`src/rtl/led_defs.vh`:
```
// Default LED channel count and PWM resolution, shared by the run-LED
// counter and by led_trail so both sides agree on the bus width.
`ifndef LED_DEFS_VH
`define LED_DEFS_VH
`define LED_CHANNELS 10
`define LED_PWM_BITS 8
`endif

```
`src/rtl/led_trail_pkg.sv`:
```
// Shared constants and per-channel level-update decision for led_trail.
package led_trail_pkg;
`include "led_defs.vh"

  localparam int          DEF_CHANNELS   = `LED_CHANNELS;
  localparam int          DEF_PWM_BITS   = `LED_PWM_BITS;
  localparam logic [19:0] DEF_DECAY_DIV  = 20'd50000;
  localparam logic [7:0]  DEF_DECAY_STEP = 8'd16;

  // What a channel level does on the coming edge.
  typedef enum logic [1:0] {
    ACT_HOLD,
    ACT_LOAD,
    ACT_DECAY,
    ACT_CLEAR
  } lvl_act_e;

  // Disable clears; a lit input beats a coincident decay tick.
  function automatic lvl_act_e pick_act(input logic enable,
                                        input logic led_in,
                                        input logic decay_tick);
    lvl_act_e act;
    act = ACT_HOLD;
    if (!enable)         act = ACT_CLEAR;
    else if (led_in)     act = ACT_LOAD;
    else if (decay_tick) act = ACT_DECAY;
    return act;
  endfunction

endpackage

```
`src/rtl/led_trail_channel.sv`:
```
// One LED channel: brightness level with saturating decay, and the PWM
// compare that drives the registered LED output.
module led_trail_channel
  import led_trail_pkg::*;
#(
  parameter int         PWM_BITS   = DEF_PWM_BITS,
  parameter logic [7:0] DECAY_STEP = DEF_DECAY_STEP
) (
  input  logic                clk,
  input  logic                reset,
  input  logic                enable,
  input  logic                led_in,
  input  logic                decay_tick,
  input  logic [PWM_BITS-1:0] pwm_cnt,
  output logic [PWM_BITS-1:0] level,
  output logic                led_out
);

  localparam logic [PWM_BITS-1:0] MAX = '1;
  localparam int                  WW  = PWM_BITS + 8;

  // Level minus DECAY_STEP, floored at zero; widened so a step larger
  // than the level can never wrap.
  function automatic logic [PWM_BITS-1:0] sat_dec(input logic [PWM_BITS-1:0] lvl);
    logic [WW-1:0] wide;
    logic [WW-1:0] step;
    logic [WW-1:0] diff;
    wide = {8'd0, lvl};
    step = {{PWM_BITS{1'b0}}, DECAY_STEP};
    if (wide > step) diff = wide - step;
    else             diff = '0;
    return diff[PWM_BITS-1:0];
  endfunction

  logic [PWM_BITS-1:0] level_p0;
  logic                out_p1;
  logic [PWM_BITS-1:0] level_nxt;
  logic                out_nxt;
  lvl_act_e            act;

  assign level   = level_p0;
  assign led_out = out_p1;

  // Next level from the input/tick/enable decision; output compares the current level.
  always_comb begin
    act       = pick_act(enable, led_in, decay_tick);
    level_nxt = level_p0;
    case (act)
      ACT_CLEAR: level_nxt = '0;
      ACT_LOAD:  level_nxt = MAX;
      ACT_DECAY: level_nxt = sat_dec(level_p0);
      default:   level_nxt = level_p0;
    endcase
    out_nxt = enable && ((level_p0 == MAX) || (level_p0 > pwm_cnt));
  end

  // Stage p0: level register; stage p1: LED drive one cycle behind level.
  always_ff @(posedge clk or posedge reset) begin
    if (reset) begin
      level_p0 <= '0;
      out_p1   <= 1'b0;
    end else begin
      level_p0 <= level_nxt;
      out_p1   <= out_nxt;
    end
  end

endmodule

```
`src/rtl/led_trail.sv`:
```
// LED trail dimmer: each lit input channel jumps to full brightness and
// then fades out in DECAY_STEP steps, rendered through a shared PWM counter.
module led_trail
  import led_trail_pkg::*;
#(
  parameter int          CHANNELS   = DEF_CHANNELS,
  parameter int          PWM_BITS   = DEF_PWM_BITS,
  parameter logic [19:0] DECAY_DIV  = DEF_DECAY_DIV,
  parameter logic [7:0]  DECAY_STEP = DEF_DECAY_STEP
) (
  input  logic                clk,
  input  logic                reset,
  input  logic [CHANNELS-1:0] led_in,
  input  logic                enable,
  output logic [CHANNELS-1:0] led_out,
  output logic                busy
);

  logic [19:0]         presc;
  logic [PWM_BITS-1:0] pwm_cnt;
  logic                decay_tick;
  logic [PWM_BITS-1:0] level [CHANNELS];

  assign decay_tick = enable && (presc == DECAY_DIV - 20'd1);

  // Decay prescaler: counts 0..DECAY_DIV-1, cleared while disabled.
  always_ff @(posedge clk or posedge reset) begin
    if (reset)           presc <= '0;
    else if (!enable)    presc <= '0;
    else if (decay_tick) presc <= '0;
    else                 presc <= presc + 20'd1;
  end

  // Free-running PWM ramp shared by all channels, wraps naturally.
  always_ff @(posedge clk or posedge reset) begin
    if (reset)        pwm_cnt <= '0;
    else if (!enable) pwm_cnt <= '0;
    else              pwm_cnt <= pwm_cnt + 1'b1;
  end

  for (genvar gi = 0; gi < CHANNELS; gi++) begin : g_ch
    led_trail_channel #(
      .PWM_BITS   (PWM_BITS),
      .DECAY_STEP (DECAY_STEP)
    ) u_ch (
      .clk        (clk),
      .reset      (reset),
      .enable     (enable),
      .led_in     (led_in[gi]),
      .decay_tick (decay_tick),
      .pwm_cnt    (pwm_cnt),
      .level      (level[gi]),
      .led_out    (led_out[gi])
    );
  end

  // Busy while any level register is nonzero.
  always_comb begin
    busy = 1'b0;
    for (int i = 0; i < CHANNELS; i++) busy = busy | (level[i] != '0);
  end

endmodule
```
`config.mk`:
```
export PLATFORM = ihp-sg13g2
export DESIGN_NAME = led_trail
export DESIGN_NICKNAME = d
export VERILOG_FILES = /design/src/rtl/led_trail_pkg.sv /design/src/rtl/led_trail_channel.sv /design/src/rtl/led_trail.sv
export VERILOG_INCLUDE_DIRS = /design/src /design/src/rtl
export SDC_FILE = /design/constraint.sdc
export NUM_CORES = 1
export LEC_CHECK = 0
export ABC_AREA = 1
export BUFFER_PORTS_ARGS = -buffer_cell sg13g2_buf_2
export CORE_ASPECT_RATIO = 1.25
export CORE_MARGIN = 20
export CORE_UTILIZATION = 37
export DETAILED_ROUTE_END_ITERATION = 7
export PLACE_DENSITY = 0.61
export SETUP_SLACK_MARGIN = 0.5
export SYNTH_ARGS = -nofsm -noshare
export SYNTH_HDL_FRONTEND = slang
export SYNTH_HIERARCHICAL = 1
export SYNTH_SLANG_ARGS = --single-unit
```
`constraint.sdc`:
```
create_clock -name clk -period 4.76 [get_ports clk]
set_clock_uncertainty 0.05 [all_clocks]
set_input_delay 0.952 -clock clk [delete_from_list [all_inputs] [get_ports clk]]
set_output_delay 0.952 -clock clk [all_outputs]
set_load 0.1 [all_outputs]
```
Yosys cells after proc, flatten, opt, wreduce, memory -nomap -nowiden
Cells that the tools add are included.

word-level totals
  bits in registers = 118
  input port bits = 13
  output and inout bits = 11
  word-level logic and storage cells = 189

cells by class
  add/subtract/negate cells = 12
  magnitude comparators = 20
  equality and inequality tests = 41
  multiplexer cells = 44
  bitwise operators = 9
  reductions and logical operators = 41

operators by type and width
  operator                                               count
  case mux 8 bit (3 select lines)                        10
  2-to-1 mux 8 bit                                       11
  equality test 8 bit, second input constant             10
  > comparator 8 x 5 -> 1 bit, second input constant     10
  > comparator 8 bit                                     10
  nonzero test 8 bit                                     10
  subtractor 8 x 5 -> 8 bit, second input constant       10
  2-to-1 mux 2 bit                                       21
  equality test 2 bit, second input constant             20
  2-to-1 mux 20 bit                                      2
  nonzero test 3 bit                                     10
  adder 20 x 1 -> 20 bit, second input constant          1
  equality test 2 x 1 -> 1 bit, second input constant    10
  equality test 20 x 16 -> 1 bit, second input constant  1
  logical AND 1 bit                                      11
  logical OR 1 bit                                       10
  bitwise OR 1 bit                                       9
  adder 8 x 1 -> 8 bit, second input constant            1

Depth between registers and ports, before layout
Gate-level depths: netlist (run 1).

  depth after elaboration = 10
  depth in mapped cells = 14
  mapped depth without buffers = 14

Cells and area by module
The synthesis (run 1) kept the hierarchy.

modules (own cells, without submodules)
  module             instances  cells an instance  area each (um^2)  seq. area each (um^2)
  led_trail_channel  10         60                 756.5             293.9
  led_trail          1          171                2585.5            1371.7

Worst setup path after synthesis (run 1)
OpenSTA, ideal clock, no wires.

  path kind = input to register
  start = input enable
  end = register g_ch[0].u_ch.level_p0[4]
  setup time = 125 ps
  arrival time = 3560 ps
  data required time = 4585 ps
  slack = 1025 ps
  cell stages on the path = 5
  path buffers = 0
  cells stage by stage = nand3b_1 -> nor4_1 -> a21oi_1 -> o21ai_1 -> nor2_1

on the way
  word-level cells in the longest chain between the ends = 6
  elaborated cells on any way between the ends = 9
  those cells by class = 3 x eq/ne; 4 x mux; 2 x reduce/logical

RTL lines
  what                                                                          RTL line                 text
  from (decl)                                                                   led_trail.sv:14          input logic enable,
  logical AND 1 bit (*)                                                         led_trail.sv:24          assign decay_tick = enable && (presc == DECAY_DIV - 20'd1);
  net decay_tick                                                                led_trail.sv:21          logic decay_tick;
  2-to-1 mux 2 bit (*)                                                          led_trail_pkg.sv:26      else if (decay_tick) act = ACT_DECAY;
  2-to-1 mux 2 bit (*)                                                          led_trail_pkg.sv:25      else if (led_in) act = ACT_LOAD;
  2-to-1 mux 2 bit (*)                                                          led_trail_pkg.sv:24      if (!enable) act = ACT_CLEAR;
  equality test 2 bit / equality test 2 x 1 -> 1 bit (equally long branches)    led_trail_channel.sv:48  case (act)
  case mux 8 bit (3 select lines) / nonzero test 3 bit (equally long branches)  --
  to (signal assigned)                                                          led_trail_channel.sv:63  level_p0 <= level_nxt;
  to (decl)                                                                     led_trail_channel.sv:35  logic [PWM_BITS-1:0] level_p0;

Mark *: on every way through the listed nets, which the timed path passes. The rest lies on a longest branch.
A chain may end at the register's enable or synchronous reset.

Worst setup path in the final report (run 1)
  start = register g_ch[3].u_ch.level_p0[6]
  end = output busy

on the way
  word-level cells in the longest chain between the ends = 8

RTL lines
  what                            RTL line                 text
  from (decl)                     led_trail_channel.sv:35
  from (signal assigned)          led_trail_channel.sv:63
  nonzero test 8 bit              led_trail.sv:60          for (int i = 0; i < CHANNELS; i++) busy = busy | (level[i] != '0);
  bitwise OR 1 bit (7 in series)  led_trail.sv:60
  to (decl)                       led_trail.sv:16          output logic busy

Every way passes these cells.

==> flow_metrics.py, run 1 <==
metrics = {
    "route": {
        "routedWlPerCell_um": 21.3,
        "drt_iter0_drc": 216,
        "first_pass_iters": 5,
        "totalWireLength_um": 17400,
        "vias_per_cell": 5.96,
        "drcViolationCount": 0,
        "ant_nets": 0,
        "vias": 4885,
    },
    "logic_synthesis": {
        "netlist_area_um2": 10200,
        "yosys.cell_types.count": 24,
        "ys_ff_latch": 88,
        "ys_seq_area_share_pct": 42.5,
        "synth_warnings": 13,
        "avgSynthCellArea_um2": 13.2,
        "syn-num-nets": 784,
        "synthFlopType": "dfrbpq_1",
        "syn_inst": 771,
    },
    "worst_setup_path": {
        "start_kind": "flop",
        "path_delay_family": "simple AND/OR/NAND/NOR gates",
        "slowest_stage": "dfrbpq_1",
        "critPathKind": "flop to output port",
        "arrival_ns": 1.44,
        "end_kind": "output port",
        "slowest_delay_ns": 0.24,
        "crit_buf_inv": 1,
        "critPathMaxFanout": 6,
        "worstPathCellList": "nor4_1, nand4_1, nor3_1, nand2_1, buf_2",
        "required_ns": 3.76,
        "timing.reg2reg.setup_slack_ns": 2.67,
    },
    "placement": {
        "numPortBuffers": 23,
        "place_area_um2": 10400,
        "gp_congestion": 0.486,
        "hpwl_um": 13300,
    },
    "clocking": {
        "h-tree-depth": 4,
        "clock_latency_ns": 0.30,
        "cts_resized": 0,
        "cts_tree": "done",
        "cts.sinks": 88,
        "root_buffer": "buf_8",
        "postCtsSetupRepairBufs": 0,
        "cts_hold_buf": 0,
        "path_clk_slew_ns": 0.03,
        "cts_buffers": 17,
        "cts_buffer_depth": 2,
    },
    "worst_hold_path": {
        "hold_class": "flop to flop",
    },
    "layout": {
        "drive_gt1_share_pct": 12.8,
        "fin_nets": 826,
        "final.fill_count": 1736,
        "antenna_cells": 0,
        "final_cell_area_um2": 11200,
        "areaGrowthSynthToFinish_pct": 9.94,
    },
    "pwr": {
        "ir_worst_vdd_uv": 1500,
        "swShare_pct": 20.1,
        "p_sw_mw": 0.408,
        "p_clk_share_pct": 36.5,
        "p_per_area_nw_per_um2": 182,
        "p_int_mw": 1.62,
        "seqPwrFrac_pct": 54.0,
        "p_comb_share_pct": 9.6,
        "leakagePower_nw": 1020,
        "power_mw": 2.03,
    },
    "timing": {
        "tns_ns": 0,
        "worst_pin_slew_ns": 0.568,
        "fanout_violations": 1,
        "setup_violations": 0,
        "fin_crit_sh_pct": 51.3,
        "rsz0062_at_grt": "no",
        "max_slew_margin_pct": 77.4,
        "hold_viol": 0,
        "max_freq_mhz": 410,
        "timing.final.max_slew_violations": 0,
        "finalCriticalPeriod_ns": 2.44,
    },
    "floorplanning": {
        "coreArea_um2": 26800,
        "dieArea_um2": 42400,
        "die_x_um": 188,
        "io_pins": 24,
        "rows": 48,
        "nWellTaps": 0,
        "initial_core_util_pct": 37.8,
        "chipHeight_um": 225,
    },
    "global_route": {
        "grt_usage_pct": 5.75,
        "grt_pass1_vias": 4822,
        "overflow": 0,
        "grt_pass1_wl_um": 28600,
        "grt_max_degree": 17,
        "antenna_found_initial": 0,
    },
    "outcome": {
        "status": "complete, but fails checks",
        "violations": "fanout limit",
    },
    "run": {
        "drv_cap": 0,
    },
}
[cells in the final DEF (no fill, tap or decap), types with 8 or more instances in the layout]
cell type  synthesis  final
nand2_1          156    156
buf_16             0     16
inv_4             30     30
nor2_2            10     10
nand3_1           53     53
xnor2_1           10     10
nor3_1            24     24
nand2b_1          10     10
buf_2              0     23
nor4_1            21     21
a22oi_1           20     20
inv_1            111    119
buf_1             31     30
nor2_1            74     74
a21oi_1           20     20
nor3_2            13     13
inv_8             10     10
a221oi_1          20     20
dfrbpq_1          88     88
o21ai_1           52     52
nand4_1            8      8
[cells in the mapped netlist, types with 13 or more instances]
library cell    n  share of area, %
a21oi_1        20               1.8
a221oi_1       20               2.9
a22oi_1        20               2.1
buf_1          31               2.2
dfrbpq_1       88                42
inv_1         111               6.0
inv_4          30               3.2
nand2_1       156                11
nand3_1        53               4.7
nor2_1         74               5.3
nor3_1         24               2.1
nor3_2         13               2.1
nor4_1         21               2.3
o21ai_1        52               4.6
[through the flow]
stage	setup slack (ns)	hold slack, ns	util (%)	std cells
finish	2.32	0.232	41.6	819
global route	2.13	0.263	41.6	819
CTS	2.25	0.233	41.6	819
detailed placement	2.00	0.225	38.6	794
global placement	2.04	0.227	38.6	794
floorplan	1.02	0.209	-	771
[worst paths after layout]
kind                                             from                     to  depth (start not counted)
worst max-delay path            g_ch[3].u_ch/level[6]                   busy                          5
worst min-delay path                         presc[0]               presc[0]                          1
worst max register to register               presc[0]  g_ch[6].u_ch/level[6]                          9
worst min register to register               presc[0]               presc[0]                          1
max in group asynchronous                       reset              presc[15]                          3
min in group asynchronous                       reset  g_ch[8].u_ch/level[2]                          2
[flip-flops by register name (all words and copies together), names as in the netlist]
register,flops
presc,20
g_ch.u_ch/led_out,10
g_ch.u_ch/level,50
pwm_cnt,8
[power groups by stage]
stage,logic [mW],registers [mW],clock network (mW)
floorplan,0.117,1.13,0
global placement,0.196,1.11,0
detailed placement,0.195,1.11,0
CTS,0.196,1.10,0.757
global route,0.217,1.10,0.784
finish,0.195,1.10,0.741
[metal layers]
metal / routed length [um] / track usage, % / vias to the layer above
Metal1: - / - / 2668
Metal2: 9610 / 15.2 / 2112
Metal3: 7230 / 8.56 / 101
Metal4: 582 / 0 / 4
Metal5: 19 / 0 / -
[area by class of cell]
type,instances,area [um^2],share of cell area [%]
Clock buffer,17,749,6.71
Clock inverter,8,43.5,0.390
Multi-Input combinational cell,501,4500,40.4
Inverter,151,1110,9.97
Timing Repair Buffer,54,441,3.95
Sequential cell,88,4310,38.6
[kinds of logic (layout without fill, tap and decap cells)]
family / after synthesis / count (layout) / share of synthesized area [%]
and+or+nand+nor: 379 / 379 / 31.5
buffers and inverters: 182 / 230 / 13.2
AOI/OAI and AO/OA: 112 / 112 / 11.4
DFF: 88 / 88 / 42.5
xor gates and xnor gates: 10 / 10 / 1.43
Power figures use the tool's default switching activity.
==> run 2, diff against run 1 <==
--- a/config.mk
+++ b/config.mk
@@ -12,7 +12,7 @@
 export CORE_MARGIN = 20
 export CORE_UTILIZATION = 37
 export DETAILED_ROUTE_END_ITERATION = 7
-export PLACE_DENSITY = 0.61
+export PLACE_DENSITY = 0.63
 export SETUP_SLACK_MARGIN = 0.5
 export SYNTH_ARGS = -nofsm -noshare
 export SYNTH_HDL_FRONTEND = slang
==> constraint.sdc (replaced) <==
create_clock -name clk -period 2.23 [get_ports clk]
set_clock_uncertainty 0.05 [all_clocks]
set_input_delay 0.446 -clock clk [delete_from_list [all_inputs] [get_ports clk]]
set_output_delay 0.446 -clock clk [all_outputs]
set_load 0.1 [all_outputs]
==> run 2 against run 1 <==
  * The flow still finishes with violations (fanout limit)
  * First-iteration DRC count grew 25%
  * Clock power grew 110%
  * Total power grew 120%
  * Hold slack gained 0.024 ns
==> flow_metrics.py, run 2 (same netlist as run 1, synthesis figures left out) <==
metrics = {
    "layout": {
        "drive_gt1_share_pct": 18.5,
        "fin_nets": 862,
        "final.fill_count": 1679,
        "final_cell_area_um2": 11700,
        "final_common_cell": "nand2_1",
        "antenna_cells": 0,
        "areaGrowthSynthToFinish_pct": 15.4,
        "layout.cells.most_common_list": "nand2_1, inv_1, nor2_1",
        "largest_reg_flops": 50,
    },
    "pwr": {
        "ir_worst_vdd_uv": 16900,
        "swShare_pct": 20.4,
        "p_comb_share_pct": 10.0,
        "p_sw_mw": 0.895,
        "p_per_area_nw_per_um2": 374,
        "seqPwrFrac_pct": 53.8,
        "p_int_mw": 3.49,
        "leakagePower_nw": 1000,
        "p_clk_share_pct": 36.2,
    },
    "worst_setup_path": {
        "slowest_stage": "nor4_1",
        "path_delay_family": "simple AND/OR/NAND/NOR gates",
        "crit_start": "g_ch[5].u_ch/level[2]",
        "crit_buf_inv": 1,
        "slowest_delay_ns": 0.26,
        "crit_path_end": "busy",
        "end_kind": "output port",
        "crit_cells": 5,
        "start_kind": "flop",
        "reg2reg_from": "presc[1]",
        "worstPathCellList": "nor4_1, nand4_1, nor2_1, nand2_2, buf_8",
        "r2r_end": "presc[18]",
        "required_ns": 1.73,
        "critPathKind": "flop to output port",
        "arrival_ns": 1.24,
        "r2r_cells": 11,
        "timing.reg2reg.setup_slack_ns": 0.52,
        "critPathMaxFanout": 8,
    },
    "clocking": {
        "cts.sinks": 88,
        "h-tree-depth": 4,
        "cts_hold_buf": 0,
        "cts_buffers": 17,
        "path_clk_slew_ns": 0.03,
        "cts_tree": "done",
        "root_buffer": "buf_8",
        "cts_buffer_depth": 2,
        "clock_latency_ns": 0.30,
    },
    "timing": {
        "fanout_violations": 1,
        "max_slew_margin_pct": 90.8,
        "setup_ws_ns": 0.493,
        "fin_hold_ws_ns": 0.256,
        "worst_pin_slew_ns": 0.232,
        "setup_violations": 0,
        "rsz0062_at_grt": "yes",
        "fin_crit_sh_pct": 77.9,
        "hold_viol": 0,
        "timing.final.max_slew_violations": 0,
        "finalCriticalPeriod_ns": 1.74,
        "max_freq_mhz": 576,
        "tns_ns": 0,
    },
    "floorplanning": {
        "initial_core_util_pct": 37.8,
        "chipHeight_um": 225,
        "coreArea_um2": 26800,
        "rows": 48,
        "dieArea_um2": 42400,
        "nWellTaps": 0,
        "io_pins": 24,
        "die_x_um": 188,
    },
    "route": {
        "dr_wl_metal4_um": 702,
        "drcViolationCount": 0,
        "totalWireLength_um": 18500,
        "vias": 5117,
        "routedWlPerCell_um": 21.7,
        "wl_metal2_um": 10400,
        "ant_nets": 0,
        "drt_iter0_drc": 271,
        "wl_metal3_um": 7490,
        "vias_per_cell": 5.98,
        "first_pass_iters": 5,
    },
    "placement": {
        "gp_congestion": 0.488,
        "dp_slack_ns": 0.223,
        "hpwl_um": 13600,
        "numPortBuffers": 23,
        "place_area_um2": 10400,
    },
    "global_route": {
        "grt_usage_pct": 5.86,
        "overflow": 0,
        "grt_pass1_vias": 4829,
        "grt_max_degree": 17,
        "antenna_found_initial": 0,
        "grt_pass1_wl_um": 29700,
    },
    "outcome": {
        "violations": "fanout limit",
        "status": "complete, but fails checks",
    },
    "run": {
        "drv_cap": 0,
    },
    "worst_hold_path": {
        "hold_class": "flop to flop",
    },
}
==> run 2: how the worst min path moves through the flow <==
stage	endpoint	cells after the start	slack, ns	start
6_report	presc[2]	2	0.26	presc[2]
5_1_grt	g_ch[0].u_ch/level[2]	3	0.26	led_in[0]
4_1_cts	presc[0]	1	0.24	presc[0]
3_5_place_dp	presc[0]	1	0.23	presc[0]
3_3_place_gp	presc[0]	1	0.22	presc[0]
2_1_floorplan	presc[0]	1	0.21	presc[0]
==> run 2: worst register-to-register path, stage by stage (launching register included) <==
cell and delay (ns):
dfrbpq_1 0.19, nand2_2 0.08, nor3_2 0.17, nand4_1 0.22, nor3_2 0.15, nand4_1 0.16, buf_2 0.12, nor3_2 0.16
buf_1 0.11, and2_1 0.09, nor2_1 0.04, nor2_1 0.05
==> run 2: routing by layer <==
layer   share of wire (%)  track usage (%)  up-vias
Metal1                  -                -     2738
Metal2                 56             15.4     2258
Metal3                 40             8.77      121
Metal4                3.8                0        0
Metal5                  0                0        -
==> run 2: layout make-up <==
| cell class | instances | area (um^2) | share of cell area [%] |
|---|---|---|---|
| Multi-Input combinational cell | 501 | 4670 | 39.9 |
| Clock buffer | 17 | 749 | 6.40 |
| Timing Repair Buffer | 90 | 787 | 6.72 |
| Sequential cell | 88 | 4350 | 37.1 |
| Inverter | 151 | 1110 | 9.51 |
| Clock inverter | 8 | 43.5 | 0.372 |
==> run 2: timing repair <==
item | in CTS | in global routing
gates resized for setup | 7 | 45
pin swaps | 2 | 23
setup buffers | 3 | 28
setup endpoints to repair | 40 | 47
==> run 2: power by group through the flow <==
stage	logic (mW)	clock network, mW	registers, mW
floorplan	0.251	0	2.41
detailed placement	0.416	0	2.36
global route	0.489	1.67	2.37
global placement	0.416	0	2.36
finish	0.439	1.58	2.36
CTS	0.419	1.61	2.35
==> run 2: metrics by stage <==
step / instances / power, mW / utilization [%]
2_1_floorplan: 771 / 2.66 / -
3_3_place_gp: 799 / 2.78 / 38.9
3_5_place_dp: 799 / 2.78 / 38.9
4_1_cts: 827 / 4.38 / 42.0
5_1_grt: 855 / 4.53 / 43.7
6_report: 855 / 4.38 / 43.7
==> run 3, diff against run 2 <==
--- a/config.mk
+++ b/config.mk
@@ -6,7 +6,7 @@
 export SDC_FILE = /design/constraint.sdc
 export NUM_CORES = 1
 export LEC_CHECK = 0
-export ABC_AREA = 1
+export ABC_AREA = 0
 export BUFFER_PORTS_ARGS = -buffer_cell sg13g2_buf_2
 export CORE_ASPECT_RATIO = 1.25
 export CORE_MARGIN = 20
==> constraint.sdc (replaced) <==
create_clock -name clk -period 1.5 [get_ports clk]
set_clock_uncertainty 0.05 [all_clocks]
set_input_delay 0.3 -clock clk [delete_from_list [all_inputs] [get_ports clk]]
set_output_delay 0.3 -clock clk [all_outputs]
set_load 0.1 [all_outputs]
==> run 3 against run 2 <==
  * The run ends with fanout limit, setup timing unresolved
  * Global-route usage increased by 1.1 points
  * Count of clock-buffer cells in the layout increased by 6
  * Via count increased by 9.8%
  * Flip-flop and latch count unchanged
  * Synthesized cell count decreased by 7.3%
  * Critical path depth increased by 1
  * Critical endpoint unchanged
  * Largest cell class unchanged
==> flow_metrics.py, run 3 <==
metrics = {
    "clocking": {
        "root_buffer": "buf_8",
        "cts_buffers": 17,
        "cts.sinks": 88,
        "h-tree-depth": 4,
        "cts_tree": "done",
        "cts_hold_buf": 0,
        "clock_latency_ns": 0.30,
        "cts_buffer_depth": 2,
        "path_clk_slew_ns": 0.03,
    },
    "route": {
        "routedWlPerCell_um": 25.0,
        "vias_per_cell": 6.36,
        "drt_iter0_drc": 395,
        "drcViolationCount": 0,
        "ant_nets": 0,
        "first_pass_iters": 4,
        "totalWireLength_um": 22100,
        "vias": 5620,
    },
    "timing": {
        "hold_viol": 0,
        "max_slew_margin_pct": 90.8,
        "rsz0062_at_grt": "yes",
        "timing.final.max_slew_violations": 0,
        "setup_ws_ns": -0.218,
        "setup_violations": 1,
        "fanout_violations": 1,
        "fin_hold_ws_ns": 0.168,
        "finalCriticalPeriod_ns": 1.72,
        "worst_pin_slew_ns": 0.230,
        "max_freq_mhz": 582,
        "fin_crit_sh_pct": 115,
    },
    "pwr": {
        "p_per_area_nw_per_um2": 512,
        "power_mw": 6.81,
        "leakagePower_nw": 932,
        "ir_worst_vdd_uv": 10400,
    },
    "worst_setup_path": {
        "slowest_delay_ns": 0.19,
        "start_kind": "flop",
        "required_ns": 1.15,
        "crit_start": "g_ch[7].u_ch/level[2]",
        "timing.reg2reg.setup_slack_ns": 0.09,
        "reg2reg_from": "presc[0]",
        "end_kind": "output port",
        "worstPathCellList": "buf_8, nor4_2, nand4_1, nor4_2, nand2b_1, buf_16",
        "critPathMaxFanout": 4,
        "critPathKind": "flop to output port",
        "slowest_stage": "dfrbpq_2",
        "crit_top_cell": "nor4_2",
        "arrival_ns": 1.37,
    },
    "layout": {
        "antenna_cells": 0,
        "drive_gt1_share_pct": 31.2,
        "register_area_um2": 4360,
        "largest_reg_flops": 50,
        "final_common_cell": "buf_1",
        "fin_nets": 885,
        "areaGrowthSynthToFinish_pct": 31.7,
        "layout.cells.most_common_list": "buf_1, o21ai_1, dfrbpq_1",
        "final.fill_count": 1559,
        "final_cell_area_um2": 13300,
        "multi_input_area_um2": 5780,
    },
    "logic_synthesis": {
        "ys_top_cells_by_area": "dfrbpq_1, o21ai_1, nor2_1",
        "netlist_area_um2": 10100,
        "synth_common_cells": "dfrbpq_1, nor2_1, o21ai_1, inv_1, a21oi_1",
        "avgSynthCellArea_um2": 14.1,
        "synth_most_common_cell": "dfrbpq_1",
        "synth_warnings": 13,
        "yosys.cell_types.count": 29,
        "syn_inst": 715,
        "syn-num-nets": 728,
        "post-synth-top-area-fraction_pct": 42.7,
        "yosysTopAreaCell": "dfrbpq_1",
        "ys_ff_latch": 88,
        "ys_seq_area_share_pct": 42.7,
        "synthFlopType": "dfrbpq_1",
    },
    "placement": {
        "gp_congestion": 0.483,
        "numPortBuffers": 23,
        "hpwl_um": 15600,
        "dp_slack_ns": -0.0251,
        "place_area_um2": 11100,
    },
    "floorplanning": {
        "dieArea_um2": 42200,
        "rows": 48,
        "io_pins": 24,
        "nWellTaps": 0,
        "chipHeight_um": 225,
        "die_x_um": 188,
        "coreArea_um2": 26700,
        "initial_core_util_pct": 37.7,
    },
    "global_route": {
        "grt_pass1_wl_um": 34800,
        "overflow": 0,
        "grt_pass1_vias": 5393,
        "grt_usage_pct": 7.00,
        "grt_max_degree": 17,
        "antenna_found_initial": 0,
    },
    "run": {
        "drv_cap": 0,
    },
    "worst_hold_path": {
        "hold_class": "input port to flop",
        "hp-start": "led_in[3]",
    },
    "outcome": {
        "violations": "fanout limit, setup timing",
        "status": "complete, but fails checks",
    },
}
[run 3: cell types whose count changed after synthesis, sizes merged, moves of 13 or more]
| cell | delta |
|---|---|
| nor3 | -26 |
| nand2 | -99 |
| and2 | +22 |
| xor2 | +13 |
| nand3 | -26 |
| a21oi | +33 |
| nor2b | +49 |
| nand2b | +31 |
| inv | -96 |
[run 3: path summary, 6_finish.rpt]
path / cells after the start / to
setup reg to reg: 10 / g_ch[3].u_ch/level[6]
max in group asynchronous: 3 / g_ch[4].u_ch/level[7]
hold reg to reg: 2 / presc[0]
setup / recovery: 6 / busy
min in group asynchronous: 2 / pwm_cnt[6]
hold / removal: 3 / g_ch[3].u_ch/level[7]
[run 3: cell families after synthesis]
family | count (synthesis) | share of synthesized area, %
multiplexers | 2 | 0.360
buffers and inverters | 88 | 5.36
AND/OR/NAND/NOR | 349 | 31.3
flip-flops | 88 | 42.7
XOR/XNOR | 21 | 3.02
AO/OA/AOI/OAI | 167 | 17.2
[run 3: timing repair]
action / in CTS / in global routing
setup endpoints to repair: 85 / 78
resized for setup: 119 / 74
pin swaps: 52 / 42
setup buffers: 25 / 18
[run 3: per-stage QoR]
stage | cells | setup TNS [ns] | utilization, %
global placement | 810 | -0.0616 | 41.5
global route | 884 | -0.400 | 49.7
CTS | 866 | -0.246 | 48.0
finish | 884 | -0.218 | 49.7
floorplan | 715 | -1.97 | -
detailed placement | 810 | -0.115 | 41.5
[run 3: metal layers]
| layer | share of wire, % | track usage (%) | up-vias | routed length (um) |
|---|---|---|---|---|
| Metal1 | - | - | 2876 | - |
| Metal2 | 56 | 19.4 | 2521 | 12400 |
| Metal3 | 37 | 9.46 | 223 | 8250 |
| Metal4 | 6.4 | 0.370 | 0 | 1420 |
| Metal5 | 0 | 0 | - | 0 |
[run 3: where the power goes]
part | total [mW] | switching [mW] | internal [mW]
logic | 0.916 | 0.553 | 0.362
clock network | 2.45 | 0.796 | 1.66
registers | 3.44 | 0.0863 | 3.35
[run 3: layout make-up]
class / count / area share (%)
Clock buffer: 23 / 5.97
Inverter: 55 / 2.47
Multi-Input combinational cell: 539 / 43.5
Clock inverter: 8 / 0.328
Timing Repair Buffer: 171 / 15.0
Sequential cell: 88 / 32.8
[run 3: worst max-delay path, delay by kind of cell, from the launching register on]
family	cells	cell delay [ns]
buffers and inverters	2	0.21
and+or+nand+nor	4	0.66
DFF	1	0.19
